==> src/rtl/cpu_types_pkg.sv <==
// Shared CPU types: ALU opcodes, multiply-controller states, word helpers.
// No logic of its own; imported by the controller, its interface and benches.
// No flow control here; types only.
package cpu_types_pkg;

  localparam int WORD_W     = 32;
  localparam int MULT_ITERS = 32;

  typedef logic [WORD_W-1:0] word_t;

  // Opcodes understood by the shared ALU; the multiplier only uses ADD/SUB/NOR.
  typedef enum logic [3:0] {
    ALU_SLL  = 4'h0,
    ALU_SRL  = 4'h1,
    ALU_ADD  = 4'h2,
    ALU_SUB  = 4'h3,
    ALU_AND  = 4'h4,
    ALU_OR   = 4'h5,
    ALU_XOR  = 4'h6,
    ALU_NOR  = 4'h7,
    ALU_SLT  = 4'h8,
    ALU_SLTU = 4'h9
  } aluop_t;

  // Multiply sequencer states.
  typedef enum logic [2:0] {
    IDLE    = 3'd0,
    ABS_A   = 3'd1,
    ABS_B   = 3'd2,
    ITER    = 3'd3,
    NEG_LO  = 3'd4,
    NEG_HI1 = 3'd5,
    NEG_HI2 = 3'd6,
    DONE    = 3'd7
  } multstate_t;

  // Carry out of an unsigned add, recovered from the wrapped sum alone:
  // the sum is smaller than an addend exactly when the add overflowed.
  function automatic logic add_carry(input word_t sum, input word_t addend);
    return (sum < addend);
  endfunction

endpackage

==> src/rtl/alu_mult_ctrl.sv <==
// 32x32->64 shift-add multiplier (MULT/MULTU) sequencing the shared ALU, one op per cycle.
// Latency: done at k+33 unsigned, k+35 signed same sign, k+38 signed mixed sign.
// No backpressure: start is taken only in IDLE and silently dropped otherwise.
module alu_mult_ctrl
  import cpu_types_pkg::*;
#(
  parameter int ITERS = MULT_ITERS
) (
  input  logic        CLK,
  input  logic        nRST,
  input  logic        start,
  input  logic        is_signed,
  input  logic [31:0] opA,
  input  logic [31:0] opB,
  output logic        alu_own,
  output aluop_t      alu_op,
  output logic [31:0] alu_a,
  output logic [31:0] alu_b,
  input  logic [31:0] alu_out,
  output logic        busy,
  output logic        done,
  output logic [31:0] hi,
  output logic [31:0] lo
);

  localparam int CNT_W = $clog2(ITERS);

  multstate_t state_q, state_d;

  // mcand holds |A| once the ABS phase is over; lo starts as the multiplier
  // and is shifted out as product bits shift in.
  word_t      mcand_q, mcand_d;
  word_t      hi_q, hi_d;
  word_t      lo_q, lo_d;
  logic [CNT_W-1:0] cnt_q, cnt_d;
  logic       neg_q, neg_d;
  logic       lo_zero_q, lo_zero_d;

  logic       last_iter;
  logic       iter_carry;

  assign last_iter = (cnt_q == CNT_W'(ITERS - 1));

  // State register; reset abandons any run in flight.
  always_ff @(posedge CLK) begin
    if (!nRST) begin
      state_q <= IDLE;
    end else begin
      state_q <= state_d;
    end
  end

  // Next state and ALU request; the ALU sees ADD 0,0 whenever it is not owned.
  always_comb begin
    state_d = state_q;
    alu_op  = ALU_ADD;
    alu_a   = '0;
    alu_b   = '0;
    case (state_q)
      IDLE: begin
        if (start) begin
          state_d = is_signed ? ABS_A : ITER;
        end
      end
      ABS_A: begin
        alu_op  = ALU_SUB;
        alu_b   = mcand_q;
        state_d = ABS_B;
      end
      ABS_B: begin
        alu_op  = ALU_SUB;
        alu_b   = lo_q;
        state_d = ITER;
      end
      ITER: begin
        alu_op = ALU_ADD;
        alu_a  = hi_q;
        alu_b  = lo_q[0] ? mcand_q : '0;
        if (last_iter) begin
          state_d = neg_q ? NEG_LO : DONE;
        end
      end
      NEG_LO: begin
        alu_op  = ALU_SUB;
        alu_b   = lo_q;
        state_d = NEG_HI1;
      end
      NEG_HI1: begin
        alu_op  = ALU_NOR;
        alu_a   = hi_q;
        alu_b   = hi_q;
        state_d = NEG_HI2;
      end
      NEG_HI2: begin
        alu_op  = ALU_ADD;
        alu_a   = hi_q;
        alu_b   = {31'b0, lo_zero_q};
        state_d = DONE;
      end
      DONE: begin
        state_d = IDLE;
      end
      default: begin
        state_d = IDLE;
      end
    endcase
  end

  // Datapath next values; each state writes back the single ALU result it asked for.
  always_comb begin
    mcand_d    = mcand_q;
    hi_d       = hi_q;
    lo_d       = lo_q;
    cnt_d      = cnt_q;
    neg_d      = neg_q;
    lo_zero_d  = lo_zero_q;
    iter_carry = 1'b0;
    case (state_q)
      IDLE: begin
        if (start) begin
          mcand_d   = opA;
          lo_d      = opB;
          hi_d      = '0;
          cnt_d     = '0;
          neg_d     = is_signed & (opA[31] ^ opB[31]);
          lo_zero_d = 1'b0;
        end
      end
      ABS_A: begin
        // 0x80000000 negates to itself and is then used as unsigned 2^31.
        if (mcand_q[31]) begin
          mcand_d = alu_out;
        end
      end
      ABS_B: begin
        if (lo_q[31]) begin
          lo_d = alu_out;
        end
      end
      ITER: begin
        // 33-bit partial sum shifts right one place into {hi,lo}.
        iter_carry = add_carry(alu_out, hi_q);
        hi_d       = {iter_carry, alu_out[31:1]};
        lo_d       = {alu_out[0], lo_q[31:1]};
        cnt_d      = cnt_q + 1'b1;
      end
      NEG_LO: begin
        // Low word of zero means the +1 of the two's complement ripples into hi.
        lo_d      = alu_out;
        lo_zero_d = (lo_q == '0);
      end
      NEG_HI1: begin
        hi_d = alu_out;
      end
      NEG_HI2: begin
        hi_d = alu_out;
      end
      default: begin
      end
    endcase
  end

  // Datapath registers, cleared by reset so hi/lo read zero afterwards.
  always_ff @(posedge CLK) begin
    if (!nRST) begin
      mcand_q   <= '0;
      hi_q      <= '0;
      lo_q      <= '0;
      cnt_q     <= '0;
      neg_q     <= 1'b0;
      lo_zero_q <= 1'b0;
    end else begin
      mcand_q   <= mcand_d;
      hi_q      <= hi_d;
      lo_q      <= lo_d;
      cnt_q     <= cnt_d;
      neg_q     <= neg_d;
      lo_zero_q <= lo_zero_d;
    end
  end

  assign busy    = (state_q != IDLE);
  assign done    = (state_q == DONE);
  assign alu_own = (state_q != IDLE) && (state_q != DONE);
  assign hi      = hi_q;
  assign lo      = lo_q;

endmodule

==> config.mk <==
export PLATFORM = ihp-sg13g2
export DESIGN_NAME = alu_mult_ctrl
export DESIGN_NICKNAME = d
export VERILOG_FILES = /design/src/rtl/cpu_types_pkg.sv /design/src/rtl/alu_mult_ctrl.sv
export SDC_FILE = /design/constraint.sdc
export NUM_CORES = 1
export LEC_CHECK = 0
export BUFFER_PORTS_ARGS = -buffer_cell sg13g2_buf_4
export CAP_MARGIN = 20
export CORE_MARGIN = 20
export CORE_UTILIZATION = 50
export DETAILED_ROUTE_END_ITERATION = 8
export PLACE_DENSITY = 0.84
export SYNTH_ARGS = -nofsm -noshare
export SYNTH_HDL_FRONTEND = slang
export SYNTH_SLANG_ARGS = --single-unit
==> constraint.sdc <==
create_clock -name CLK -period 1.6 [get_ports CLK]
set_clock_uncertainty 0.15 [all_clocks]
set_input_delay 0.16 -clock CLK [delete_from_list [all_inputs] [get_ports CLK]]
set_output_delay 0.16 -clock CLK [all_outputs]
set_load 0.02 [all_outputs]
# --- Word-level counts from Yosys, hierarchy flattened ---
# Cells that the tools add are included.
totals:
  register_bits: 106
  input_bits: 100
  output_inout_bits: 135
  word_cells: 69
op_classes:
  add_sub_neg: 1
  magnitude_cmp: 1
  eq_ne: 13
  n_mux: 21
  bitwise: 2
  reduce_logical: 22
ops:
  columns: ["op", "n"]
  rows:
  - ["two-way mux 32 bit", 7]
  - ["one-hot mux 32 bit (5 select lines)", 1]
  - ["one-hot mux 32 bit (4 select lines)", 1]
  - ["one-hot mux 32 bit (3 select lines)", 1]
  - ["one-hot mux 32 bit (2 select lines)", 1]
  - ["zero test 32 bit", 1]
  - ["< comparator 32 bit", 1]
  - ["one-hot mux 3 bit (8 select lines)", 1]
  - ["AND reduction 2 bit", 7]
  - ["== test 3 bit (second input constant)", 4]
  - ["one-hot mux 5 bit (2 select lines)", 1]
  - ["inequality test 2 bit (second input constant)", 4]
  - ["== test 3 x 2 -> 1 bit (second input constant)", 2]
  - ["two-way mux 3 bit", 2]
  - ["one-hot mux 3 bit (2 select lines)", 1]
  - ["AND reduction 3 bit", 2]
  - ["nonzero test 2 bit", 3]
  - ["nonzero test 3 bit", 2]
  - ["OR reduction 3 bit", 2]
  - ["adder 5 x 1 -> 5 bit (second input constant)", 1]
  - ["== test 5 bit (second input constant)", 1]
  - ["two-way mux 5 bit", 1]
  - ["two-way mux 2 bit", 2]
  - ["nonzero test 4 bit", 1]
  - ["other kinds (9)", 10]

# --- Logic depth before layout (Yosys ltp) ---
# Gate-level depths: netlist of run 1.
logic_depth:
  word_depth: 4
  depth_mapped: 10

# --- Worst setup path after synthesis of run 1 ---
# Ideal clock, no wire load.
synth_path:
  path_kind: "register to register"
  from: "register state_q[0]"
  to: "register hi_q[31] (netlist: hi[31])"
  arrival_time_ns: 1.101
  t_required_ns: 1.312
  path_slack_ns: 0.211
  stages_incl_launch_ff: 10
  synth_period_minus_slack_ns: 1.389
  path_cell_list: "dfrbpq_1 buf_8 nor3_2 and2_1 buf_2 or4_2 buf_8 o21ai_1 or4_1 a221oi_1"
synth_between:
  elab_chain_cells: 4
  elab_cells_between_ends: 9
  cone_classes: "eq/ne (4); mux (1); reduce/logical (4)"
synth_rtl:
  columns: ["item", "line_no", "text"]
  rows:
  - ["start: declaration", "alu_mult_ctrl.sv:28", "multstate_t state_q, state_d;"]
  - ["start signal: assignment", "alu_mult_ctrl.sv:49", "state_q <= state_d;"]
  - ["== test 3 bit", "alu_mult_ctrl.sv:118", "case (state_q)"]
  - ["OR reduction 2 bit (no source line)", null, null]
  - ["nonzero test 3 bit (no source line)", null, null]
  - ["AND reduction 2 bit (no source line)", null, null]
  - ["end signal: assignment", "alu_mult_ctrl.sv:174", "hi_q <= hi_d;"]
  - ["end: declaration", "alu_mult_ctrl.sv:33", "word_t hi_q, hi_d;"]
# Several ways; a longest one is shown, not always the timed one.
# A chain may end at the register's enable or synchronous reset.

# --- Final worst setup path of run 1 ---
layout_path:
  from: "register state_q[1]"
  to: "register hi_q[6] (netlist: hi[6])"
# Same word-level chain as after synthesis.

==> key figures, run 1 <==
GRT
  – Initial antenna violation count: 0
  – Metal2 usage: 0.354
  – Largest net degree at the start of global routing: 17
  – Global route total overflow: 0
  – Metal3 Use GR: 0.210
  – First-pass GRT wire length: 63300 µm
  – Vias in the first global route: 8440
  – GR Util All Layers: 0.139
  – Metal4 Use GR: 0.00906
  – Global route hottest layer: Metal2

Setup path
  – Worst EP required: 1630 ps
  – Worst setup EP type: register
  – Setup crit start kind: register
  – Worst Setup Path Type: register to register
  – CP arrival: 1750 ps
  – Crit path max fanout: 6

Cells and area
  – Fillcell total: 861
  – Ratio of cells with drive above 1 in the final layout: 0.280
  – FF+latch area: 5200 µm²
  – Number of diodes: 0
  – Multi-input gate area: 6650 µm²
  – Non-filler cells, final: 1436
  – Area Growth Syn to Fin: 58.3%
  – Final #Nets: 1532

Pwr
  – IR drop worst, VDD: 7530 µV
  – Pleak: 505 nW
  – Total power: 8.76 mW
  – Cell Pwr Density: 427 nW/µm²

Clocking
  – CTS tree: built
  – Clock slew at reported path FFs: 30 ps
  – Max clock buf depth: 2
  – Clock latency on the worst-skew pair: 300 ps
  – CTS buffer count: 17
  – Root Driver: buf_8
  – Clk sink count: 106
  – H-tree Lvls: 4

Timing
  – Final WS setup: -126 ps
  – Minimum clock period: 1730 ps
  – Fmax: 579 MHz
  – Slew @ Worst Pin: 347 ps
  – Slew Limit Fails: 0
  – Max-fanout violation count: 1
  – Setup TNS: -4720 ps
  – Fin Hold WS: 57.5 ps
  – Slew Limit Headroom: 0.862
  – RSZ-0062 raised after global routing: true
  – Final Hold Fails: 0
  – Final Setup Violations: 92
  – Period utilization: 1.08

Logic synthesis
  – Mapped Cells: 945
  – Top cells by area, synth: dfrbpq_1 40%, a22oi_1 8.6%, o21ai_1 7.6%
  – Synth Register Bits: 106
  – Sequential area share after synthesis: 0.401
  – Count leader, synth: o21ai_1
  – Post-synth top cells: 109 x o21ai_1, 106 x dfrbpq_1, 103 x a22oi_1
  – Yosys top cell area share: 0.401
  – Yosys cell types: 36
  – Main synth FF type: dfrbpq_1
  – Yosys warns: 1
  – Synthesized area: 13000 µm²
  – Synth area leader: dfrbpq_1
  – Syn avg cell area: 13.7 µm²

Floorplan
  – Well Taps: 0
  – Die area: 40400 µm²
  – Core area: 24900 µm²
  – Die Height: 201 µm
  – Starting Density: 0.520
  – Core Rows: 41
  – Top Ports: 235
  – Die W: 201 µm

Detailed routing
  – WL per Instance: 32.1 µm
  – Metal2 wire length: 22400 µm
  – Detailed Route WL: 46100 µm
  – Via count: 9286
  – Post-DRT Antenna Nets: 0
  – 1st-pass router iterations: 5
  – Average vias per placed instance: 6.47
  – Routed wl Metal3: 18900 µm
  – DRC Markers: 0
  – Metal4 routed WL: 4670 µm
  – Iteration-0 DRC Markers: 1028

Worst hold path
  – HP Class: primary input to register

Placed design
  – Final GP Congestion: 0.578
  – Post-DP HPWL: 31400 µm
  – Input/output buffers: 232
  – Placed cells: 1305

Status
  – Failing checks: max-fanout violations, negative setup slack
  – Status: finished with violations

Run
  – Max-cap violations: 0
[report_power, final]
part | switching, mW | internal (mW)
sequential | 0.226 | 3.92
clock | 0.811 | 1.51
combinational | 1.15 | 1.14
total | 2.18 | 6.57
[worst max-delay path: stages (launching register included)]
cell and delay, ps:
dfrbpq_2 210, buf_1 130, nor3_2 180, and2_2 200
or4_2 130, buf_4 100, buf_4 120, buf_1 140
nand2_1 100, o21ai_1 70, nor2_1 70
[cell families (layout without fill, tap and decap cells)]
group / after synthesis / after routing / share of synthesized area
simple gates: 354 / 354 / 0.243
compound gates: 302 / 302 / 0.243
buf+inv: 167 / 552 / 0.0961
flops: 106 / 106 / 0.401
xor+xnor: 13 / 13 / 0.0146
other cells: 2 / 108 / 0.00112
mux: 1 / 1 / 0.00140
[routing by layer]
| layer | up-vias | share of wire |
|---|---|---|
| Metal1 | 4258 | - |
| Metal4 | 31 | 0.10 |
| Metal3 | 751 | 0.41 |
| Metal5 | - | 0.0041 |
| Metal2 | 4246 | 0.48 |
[worst paths after layout]
kind,from,endpoint,slack [ps],cells past startpoint
max,state_q[1],hi[6],-130,10
min,opB[11],lo[11],60,5
max reg2reg,state_q[1],hi[6],-130,10
min reg2reg,mcand_q[9],mcand_q[9],150,2
[what timing repair did]
item	4_1_cts	5_1_grt
resized for setup	59	95
endpoints found under the hold margin	49	0
setup endpoints to repair	103	140
hold buffers	68	0
pin swaps	14	20
setup buffers	26	19
[area by class of cell]
cell class | instances | area share
Tie cell | 108 | 0.0382
Multi-Input combinational cell | 670 | 0.324
Sequential cell | 106 | 0.254
Clock inverter | 6 | 0.00159
Inverter | 52 | 0.0139
Clock buffer | 17 | 0.0365
Timing Repair Buffer | 477 | 0.332
[layout by cell type (no fill, tap or decap), drive strengths merged, types with 9 or more instances in the layout]
master	synthesis	routed
buf	115	426
o21ai	109	109
tiehi	1	107
dfrbpq	106	106
a22oi	103	103
nand2	99	99
dlygate4sd3	0	68
nor2	65	65
inv	52	58
a21oi	46	46
nor2b	41	41
a221oi	39	39
nand2b	37	37
and2	37	37
and3	31	31
nor4	10	10
xnor2	9	9
nand4	9	9
[stage by stage]
stage                     area, µm²  worst slack [ps]  utilization
after floorplan               13700               211            -
after global placement        17400              33.9        0.700
after detailed placement      17500              -148        0.700
after CTS                     19900             -71.4        0.799
after global routing          20500              -188        0.823
final                         20500              -126        0.823
[flip-flops by register name, summed over array words and instances, names as in the netlist]
register   count
lo            32
lo_zero_q      1
mcand_q       32
neg_q          1
state_q        3
cnt_q          5
hi            32
No activity file was read; power rests on OpenSTA's default activity.
==> inputs of run 2 (changes only) <==
--- a/config.mk
+++ b/config.mk
@@ -7,10 +7,12 @@
 export LEC_CHECK = 0
 export BUFFER_PORTS_ARGS = -buffer_cell sg13g2_buf_4
 export CAP_MARGIN = 20
+export CELL_PAD_IN_SITES_DETAIL_PLACEMENT = 1
+export CELL_PAD_IN_SITES_GLOBAL_PLACEMENT = 2
 export CORE_MARGIN = 20
-export CORE_UTILIZATION = 50
+export CORE_UTILIZATION = 32
 export DETAILED_ROUTE_END_ITERATION = 8
-export PLACE_DENSITY = 0.84
+export PLACE_DENSITY = 0.88
 export SYNTH_ARGS = -nofsm -noshare
 export SYNTH_HDL_FRONTEND = slang
 export SYNTH_SLANG_ARGS = --single-unit
==> key figures, run 2 (same netlist as run 1, synthesis figures left out) <==
Setup path
  – Setup crit start kind: register
  – Cell family with most CP delay: buffers and inverters
  – R2r startpoint: state_q[1]
  – CP Capture Point: alu_b[31]
  – Flop2flop setup slack: -40 ps (+90 ps)
  – Critical R2R Capture: lo[6]
  – Worst path bufs/invs: 4 (unchanged)
  – WP depth: 8 (-2)
  – R2R cell count: 10 (unchanged)
  – Critical path cell sequence: buf_8 -> xnor2_1 -> nor2_2 -> buf_8 -> buf_1 -> a22oi_1 -> o21ai_1 -> buf_4
  – Worst EP required: 1290 ps (-340 ps)
  – CP startpoint: state_q[1]
  – CP arrival: 1390 ps (-360 ps)
  – Most used cell, CP: buf_8
  – CP max stage delay: 210 ps (about the same)
  – Worst path slowest cell: dfrbpq_2
  – Worst Setup Path Type: register to primary output
  – Worst setup EP type: primary output
  – Crit path max fanout: 7 (+1)

Pwr
  – Pleak: 1210 nW (+140%)
  – IR drop worst, VDD: 6500 µV (-14%)
  – Total power: 8.86 mW (+1.2%)
  – Cell Pwr Density: 425 nW/µm² (-0.43%)

Floorplan
  – Die Height: 241 µm (+20%)
  – Die area: 58200 µm² (+44%)
  – Well Taps: 0 (unchanged)
  – Core Rows: 52 (+27%)
  – Core area: 39400 µm² (+58%)
  – Top Ports: 235 (unchanged)
  – Die W: 241 µm (+20%)
  – Starting Density: 0.329 (-0.191)

Timing
  – Slew @ Worst Pin: 324 ps (-23.6 ps)
  – Slew Limit Headroom: 0.871 (+0.00940)
  – Slew Limit Fails: 0 (unchanged)
  – RSZ-0062 raised after global routing: true
  – Fmax: 587 MHz (+1.3%)
  – Minimum clock period: 1700 ps (-22.1 ps)
  – Max-fanout violation count: 1 (unchanged)
  – Period utilization: 1.06 (-0.0138)
  – Final WS setup: -104 ps (+22.1 ps)
  – Final Setup Violations: 73 (-21%)
  – Final Hold Fails: 0 (unchanged)

Cells and area
  – Most frequent cells in the layout: 244 x buf_4, 109 x o21ai_1, 107 x tiehi
  – Area Growth Syn to Fin: 60.9%
  – Number of diodes: 0 (unchanged)
  – Most common cell after layout, fill and taps aside: buf_4
  – Final #Nets: 1540 (+0.52%)
  – Finished Cell Area: 20900 µm² (+1.6%)
  – Ratio of cells with drive above 1 in the final layout: 0.289 (+0.00953)

Detailed routing
  – 1st-pass router iterations: 4 (-1)
  – Iteration-0 DRC Markers: 473 (-54%)
  – Detailed Route WL: 47500 µm (+3.1%)
  – Post-DRT Antenna Nets: 0 (unchanged)
  – Via count: 8415 (-9.4%)
  – WL per Instance: 32.9 µm (+2.5%)
  – DRC Markers: 0 (unchanged)
  – Average vias per placed instance: 5.83 (-9.9%)

GRT
  – Global route total overflow: 0 (unchanged)
  – First-pass GRT wire length: 69000 µm (+8.9%)
  – GR Util All Layers: 0.105 (-0.0339)
  – Largest net degree at the start of global routing: 17 (unchanged)
  – Vias in the first global route: 8720 (+3.3%)
  – Initial antenna violation count: 0 (unchanged)

Clocking
  – CTS tree: built
  – Max clock buf depth: 2 (unchanged)
  – Clock latency on the worst-skew pair: 310 ps (about the same)
  – CTS buffer count: 17 (unchanged)
  – Clk sink count: 106 (unchanged)
  – Root Driver: buf_8
  – Clock slew at reported path FFs: 30 ps (about the same)
  – H-tree Lvls: 4 (unchanged)

Status
  – Status: finished with violations
  – Failing checks: max-fanout violations, negative setup slack

Worst hold path
  – HP Class: primary input to register

Run
  – Max-cap violations: 0 (unchanged)

Placed design
  – Final GP Congestion: 0.556 (-3.8%)
  – Post-DP HPWL: 36500 µm (+16%)
  – DP Area: 17500 µm² (about the same)
  – Input/output buffers: 232 (unchanged)
  – Setup Slack @ Placement: -61.5 ps (+86.7 ps)
run 2: what timing repair did:
action                     in CTS  in global routing
hold endpoints to repair       57                  0
gates resized for setup        87                 90
pin swaps                      21                 25
setup buffers                  34                 24
hold buffers                   68                  0
setup endpoints to repair      71                151
run 2: power breakdown:
group | internal (mW) | switching [mW]
Combinational | 1.23 | 1.14
Sequential | 3.92 | 0.211
Clock | 1.51 | 0.842
Total | 6.66 | 2.20
run 2: routing by layer:
layer	vias up	wire, µm	share of wire	global-route usage
Metal1	4284	-	-	-
Metal2	3920	25800	0.54	0.268
Metal3	211	20300	0.43	0.164
Metal4	0	1400	0.029	0.000674
Metal5	-	0	0	0
run 2: layout make-up:
| class | instances | area [µm²] |
|---|---|---|
| Sequential cell | 106 | 5200 |
| Multi-Input combinational cell | 670 | 6680 |
| Clock buffer | 17 | 749 |
| Fill cell | 2707 | 18600 |
| Inverter | 52 | 290 |
| Tie cell | 108 | 784 |
| Timing Repair Buffer | 485 | 7120 |
| Clock inverter | 6 | 32.7 |
run 2: worst min-delay path, stage by stage:
cell	delay [ps]
buf_4	60
and3_1	70
a221oi_1	60
o21ai_1	60
and2_1	70
run 2: per-stage QoR:
step	hold slack [ps]	std cells	util	TNS (ps)
final	57.2	1444	0.529	-2710
after global routing	34.4	1444	0.529	-11530
after CTS	22.0	1428	0.511	-1560
after detailed placement	140	1304	0.443	-173
after global placement	135	1304	0.443	-14.6
after floorplan	124	1051	-	0
run 2: how the worst min path moves through the flow:
| stage | startpoint | to | slack, ps | cells after the start |
|---|---|---|---|---|
| 2_1_floorplan | is_signed | neg_q | 120 | 2 |
| 3_3_place_gp | mcand_q[15] | mcand_q[15] | 140 | 2 |
| 3_5_place_dp | mcand_q[20] | mcand_q[20] | 140 | 2 |
| 4_1_cts | opB[7] | lo[7] | 20 | 5 |
| 5_1_grt | opB[27] | lo[27] | 30 | 5 |
| 6_report | opB[17] | lo[17] | 60 | 5 |
==> inputs of run 3 (changes only) <==
--- a/config.mk
+++ b/config.mk
@@ -9,7 +9,6 @@
 export CAP_MARGIN = 20
 export CELL_PAD_IN_SITES_DETAIL_PLACEMENT = 1
 export CELL_PAD_IN_SITES_GLOBAL_PLACEMENT = 2
-export CORE_MARGIN = 20
 export CORE_UTILIZATION = 32
 export DETAILED_ROUTE_END_ITERATION = 8
 export PLACE_DENSITY = 0.88
==> key figures, run 3 (same netlist as run 1, synthesis figures left out) <==
Setup path
  – Critical path cell sequence: buf_2 -> nand2b_1 -> nor2_2 -> nor3_2 -> buf_2 -> buf_8 -> buf_8 -> nor2b_1 -> buf_4
  – Flop2flop setup slack: 40 ps (+80 ps)
  – Worst EP required: 1290 ps (about the same)
  – CP max stage delay: 230 ps (+20 ps)
  – Worst setup EP type: primary output
  – Worst Setup Path Type: register to primary output
  – Worst path slowest cell: dfrbpq_2
  – Setup crit start kind: register
  – CP arrival: 1410 ps (+20 ps)
  – Critical R2R Capture: hi[18]
  – R2R cell count: 10 (unchanged)
  – Crit path max fanout: 8 (+1)
  – R2r startpoint: state_q[1]

Placed design
  – DP Area: 17400 µm² (-0.21%)
  – Post-DP HPWL: 35800 µm (-1.9%)
  – Setup Slack @ Placement: -22.1 ps (+39.4 ps)
  – Final GP Congestion: 0.550 (-1.0%)
  – Input/output buffers: 232 (unchanged)

Floorplan
  – Core area: 39400 µm² (unchanged)
  – Die W: 236 µm (-2.1%)
  – Die area: 55800 µm² (-4.1%)
  – Top Ports: 235 (unchanged)
  – Well Taps: 0 (unchanged)
  – Core Rows: 52 (unchanged)
  – Starting Density: 0.329 (unchanged)
  – Die Height: 236 µm (-2.1%)

Cells and area
  – Util after Layout: 0.517 (-0.0121)
  – Area Growth Syn to Fin: 57.3%
  – Number of diodes: 0 (unchanged)
  – Fillcell total: 2708 (+0.037%)
  – Most common cell after layout, fill and taps aside: buf_4
  – Final #Nets: 1534 (-0.39%)
  – Finished Cell Area: 20400 µm² (-2.3%)
  – Most frequent cells in the layout: 244 x buf_4, 109 x o21ai_1, 107 x tiehi
  – Ratio of cells with drive above 1 in the final layout: 0.260 (-0.0294)

Pwr
  – Cell Pwr Density: 425 nW/µm² (about the same)
  – IR drop worst, VDD: 8720 µV (+34%)
  – Pleak: 1230 nW (+1.9%)

Run
  – Max-cap violations: 0 (unchanged)

Timing
  – Period utilization: 1.07 (+0.0101)
  – Final Setup Violations: 58 (-21%)
  – Final WS setup: -120 ps (-16.1 ps)
  – Slew @ Worst Pin: 268 ps (-55.1 ps)
  – Fin Hold WS: 61.3 ps (+4.03 ps)
  – Slew Limit Fails: 0 (unchanged)
  – RSZ-0062 raised after global routing: true
  – Setup TNS: -2980 ps (-276 ps)
  – Slew Limit Headroom: 0.893 (+0.0220)
  – Final Hold Fails: 0 (unchanged)
  – Minimum clock period: 1720 ps (+16.1 ps)
  – Max-fanout violation count: 1 (unchanged)
  – Fmax: 581 MHz (-0.94%)

Clocking
  – Max clock buf depth: 2 (unchanged)
  – CTS buffer count: 17 (unchanged)
  – H-tree Lvls: 4 (unchanged)
  – Clock latency on the worst-skew pair: 300 ps (about the same)
  – Clock slew at reported path FFs: 30 ps (about the same)
  – Root Driver: buf_8
  – Clk sink count: 106 (unchanged)
  – CTS tree: built

GRT
  – First-pass GRT wire length: 67200 µm (-2.6%)
  – GR Util All Layers: 0.107 (+0.00120)
  – Vias in the first global route: 8760 (+0.46%)
  – Initial antenna violation count: 0 (unchanged)
  – Largest net degree at the start of global routing: 17 (unchanged)
  – Global route total overflow: 0 (unchanged)

Detailed routing
  – Detailed Route WL: 45600 µm (-4.0%)
  – Routed wl Metal3: 20200 µm (-0.61%)
  – Average vias per placed instance: 5.78 (-0.87%)
  – Via count: 8307 (-1.3%)
  – Iteration-0 DRC Markers: 420 (-11%)
  – Metal4 routed WL: 929 µm (-34%)
  – DRC Markers: 0 (unchanged)
  – 1st-pass router iterations: 5 (+1)
  – Metal2 wire length: 24500 µm (-5.0%)
  – Post-DRT Antenna Nets: 0 (unchanged)
  – WL per Instance: 31.7 µm (-3.6%)

Worst hold path
  – Hold Path Stages: 5 (unchanged)
  – HP Start: opB[17]
  – HP Class: primary input to register
  – Hold Path End: lo[17]

Status
  – Failing checks: max-fanout violations, negative setup slack
  – Status: finished with violations
-- run 3: layout make-up --
class / count / area, µm² / share of cell area
clock inverters: 6 / 32.7 / 0.00160
inverters: 52 / 290 / 0.0142
multi-input cells: 670 / 6580 / 0.323
flip-flops and latches: 106 / 5200 / 0.255
tie cells: 108 / 784 / 0.0385
repair buffers: 479 / 6750 / 0.331
clock buffers: 17 / 749 / 0.0368
-- run 3: worst max-delay path by stage --
| stage | start | to | slack, ps | depth (start not counted) |
|---|---|---|---|---|
| after floorplan | state_q[0] | hi[31] | 210 | 9 |
| after global placement | state_q[2] | mcand_q[21] | 7 | 8 |
| after detailed placement | state_q[0] | alu_b[21] | -20 | 8 |
| after CTS | state_q[1] | alu_b[31] | -50 | 8 |
| after global routing | state_q[1] | alu_a[4] | -210 | 9 |
| final | state_q[1] | alu_a[4] | -120 | 9 |
-- run 3: power breakdown --
| part | switching [mW] | internal, mW |
|---|---|---|
| clock | 0.829 | 1.51 |
| combinational | 1.10 | 1.10 |
| sequential | 0.204 | 3.92 |
-- run 3: repair_timing --
item	in CTS	in global routing
setup buffers	19	23
resized for setup	64	57
setup endpoints to repair	101	146
hold endpoints to repair	51	0
hold buffers	67	0
pin swaps	13	28
-- run 3: per-stage QoR --
step | power, mW | cells
floorplan | 5.14 | 1051
global placement | 6.01 | 1311
detailed placement | 6.05 | 1311
CTS | 8.60 | 1418
global route | 9.02 | 1438
finish | 8.66 | 1438
-- run 3: layer usage --
layer | global-route usage | vias up | share of wire
Metal1 | - | 4269 | -
Metal2 | 0.263 | 3897 | 0.54
Metal3 | 0.171 | 141 | 0.44
Metal4 | 0.00164 | 0 | 0.020
Metal5 | 0 | - | 0
-- run 3: worst max-delay path, delay by kind of cell, from the launching register on --
family	cells	cell delay (ps)
flip-flops	1	230
buffers and inverters	5	540
AND/OR/NAND/NOR	4	350
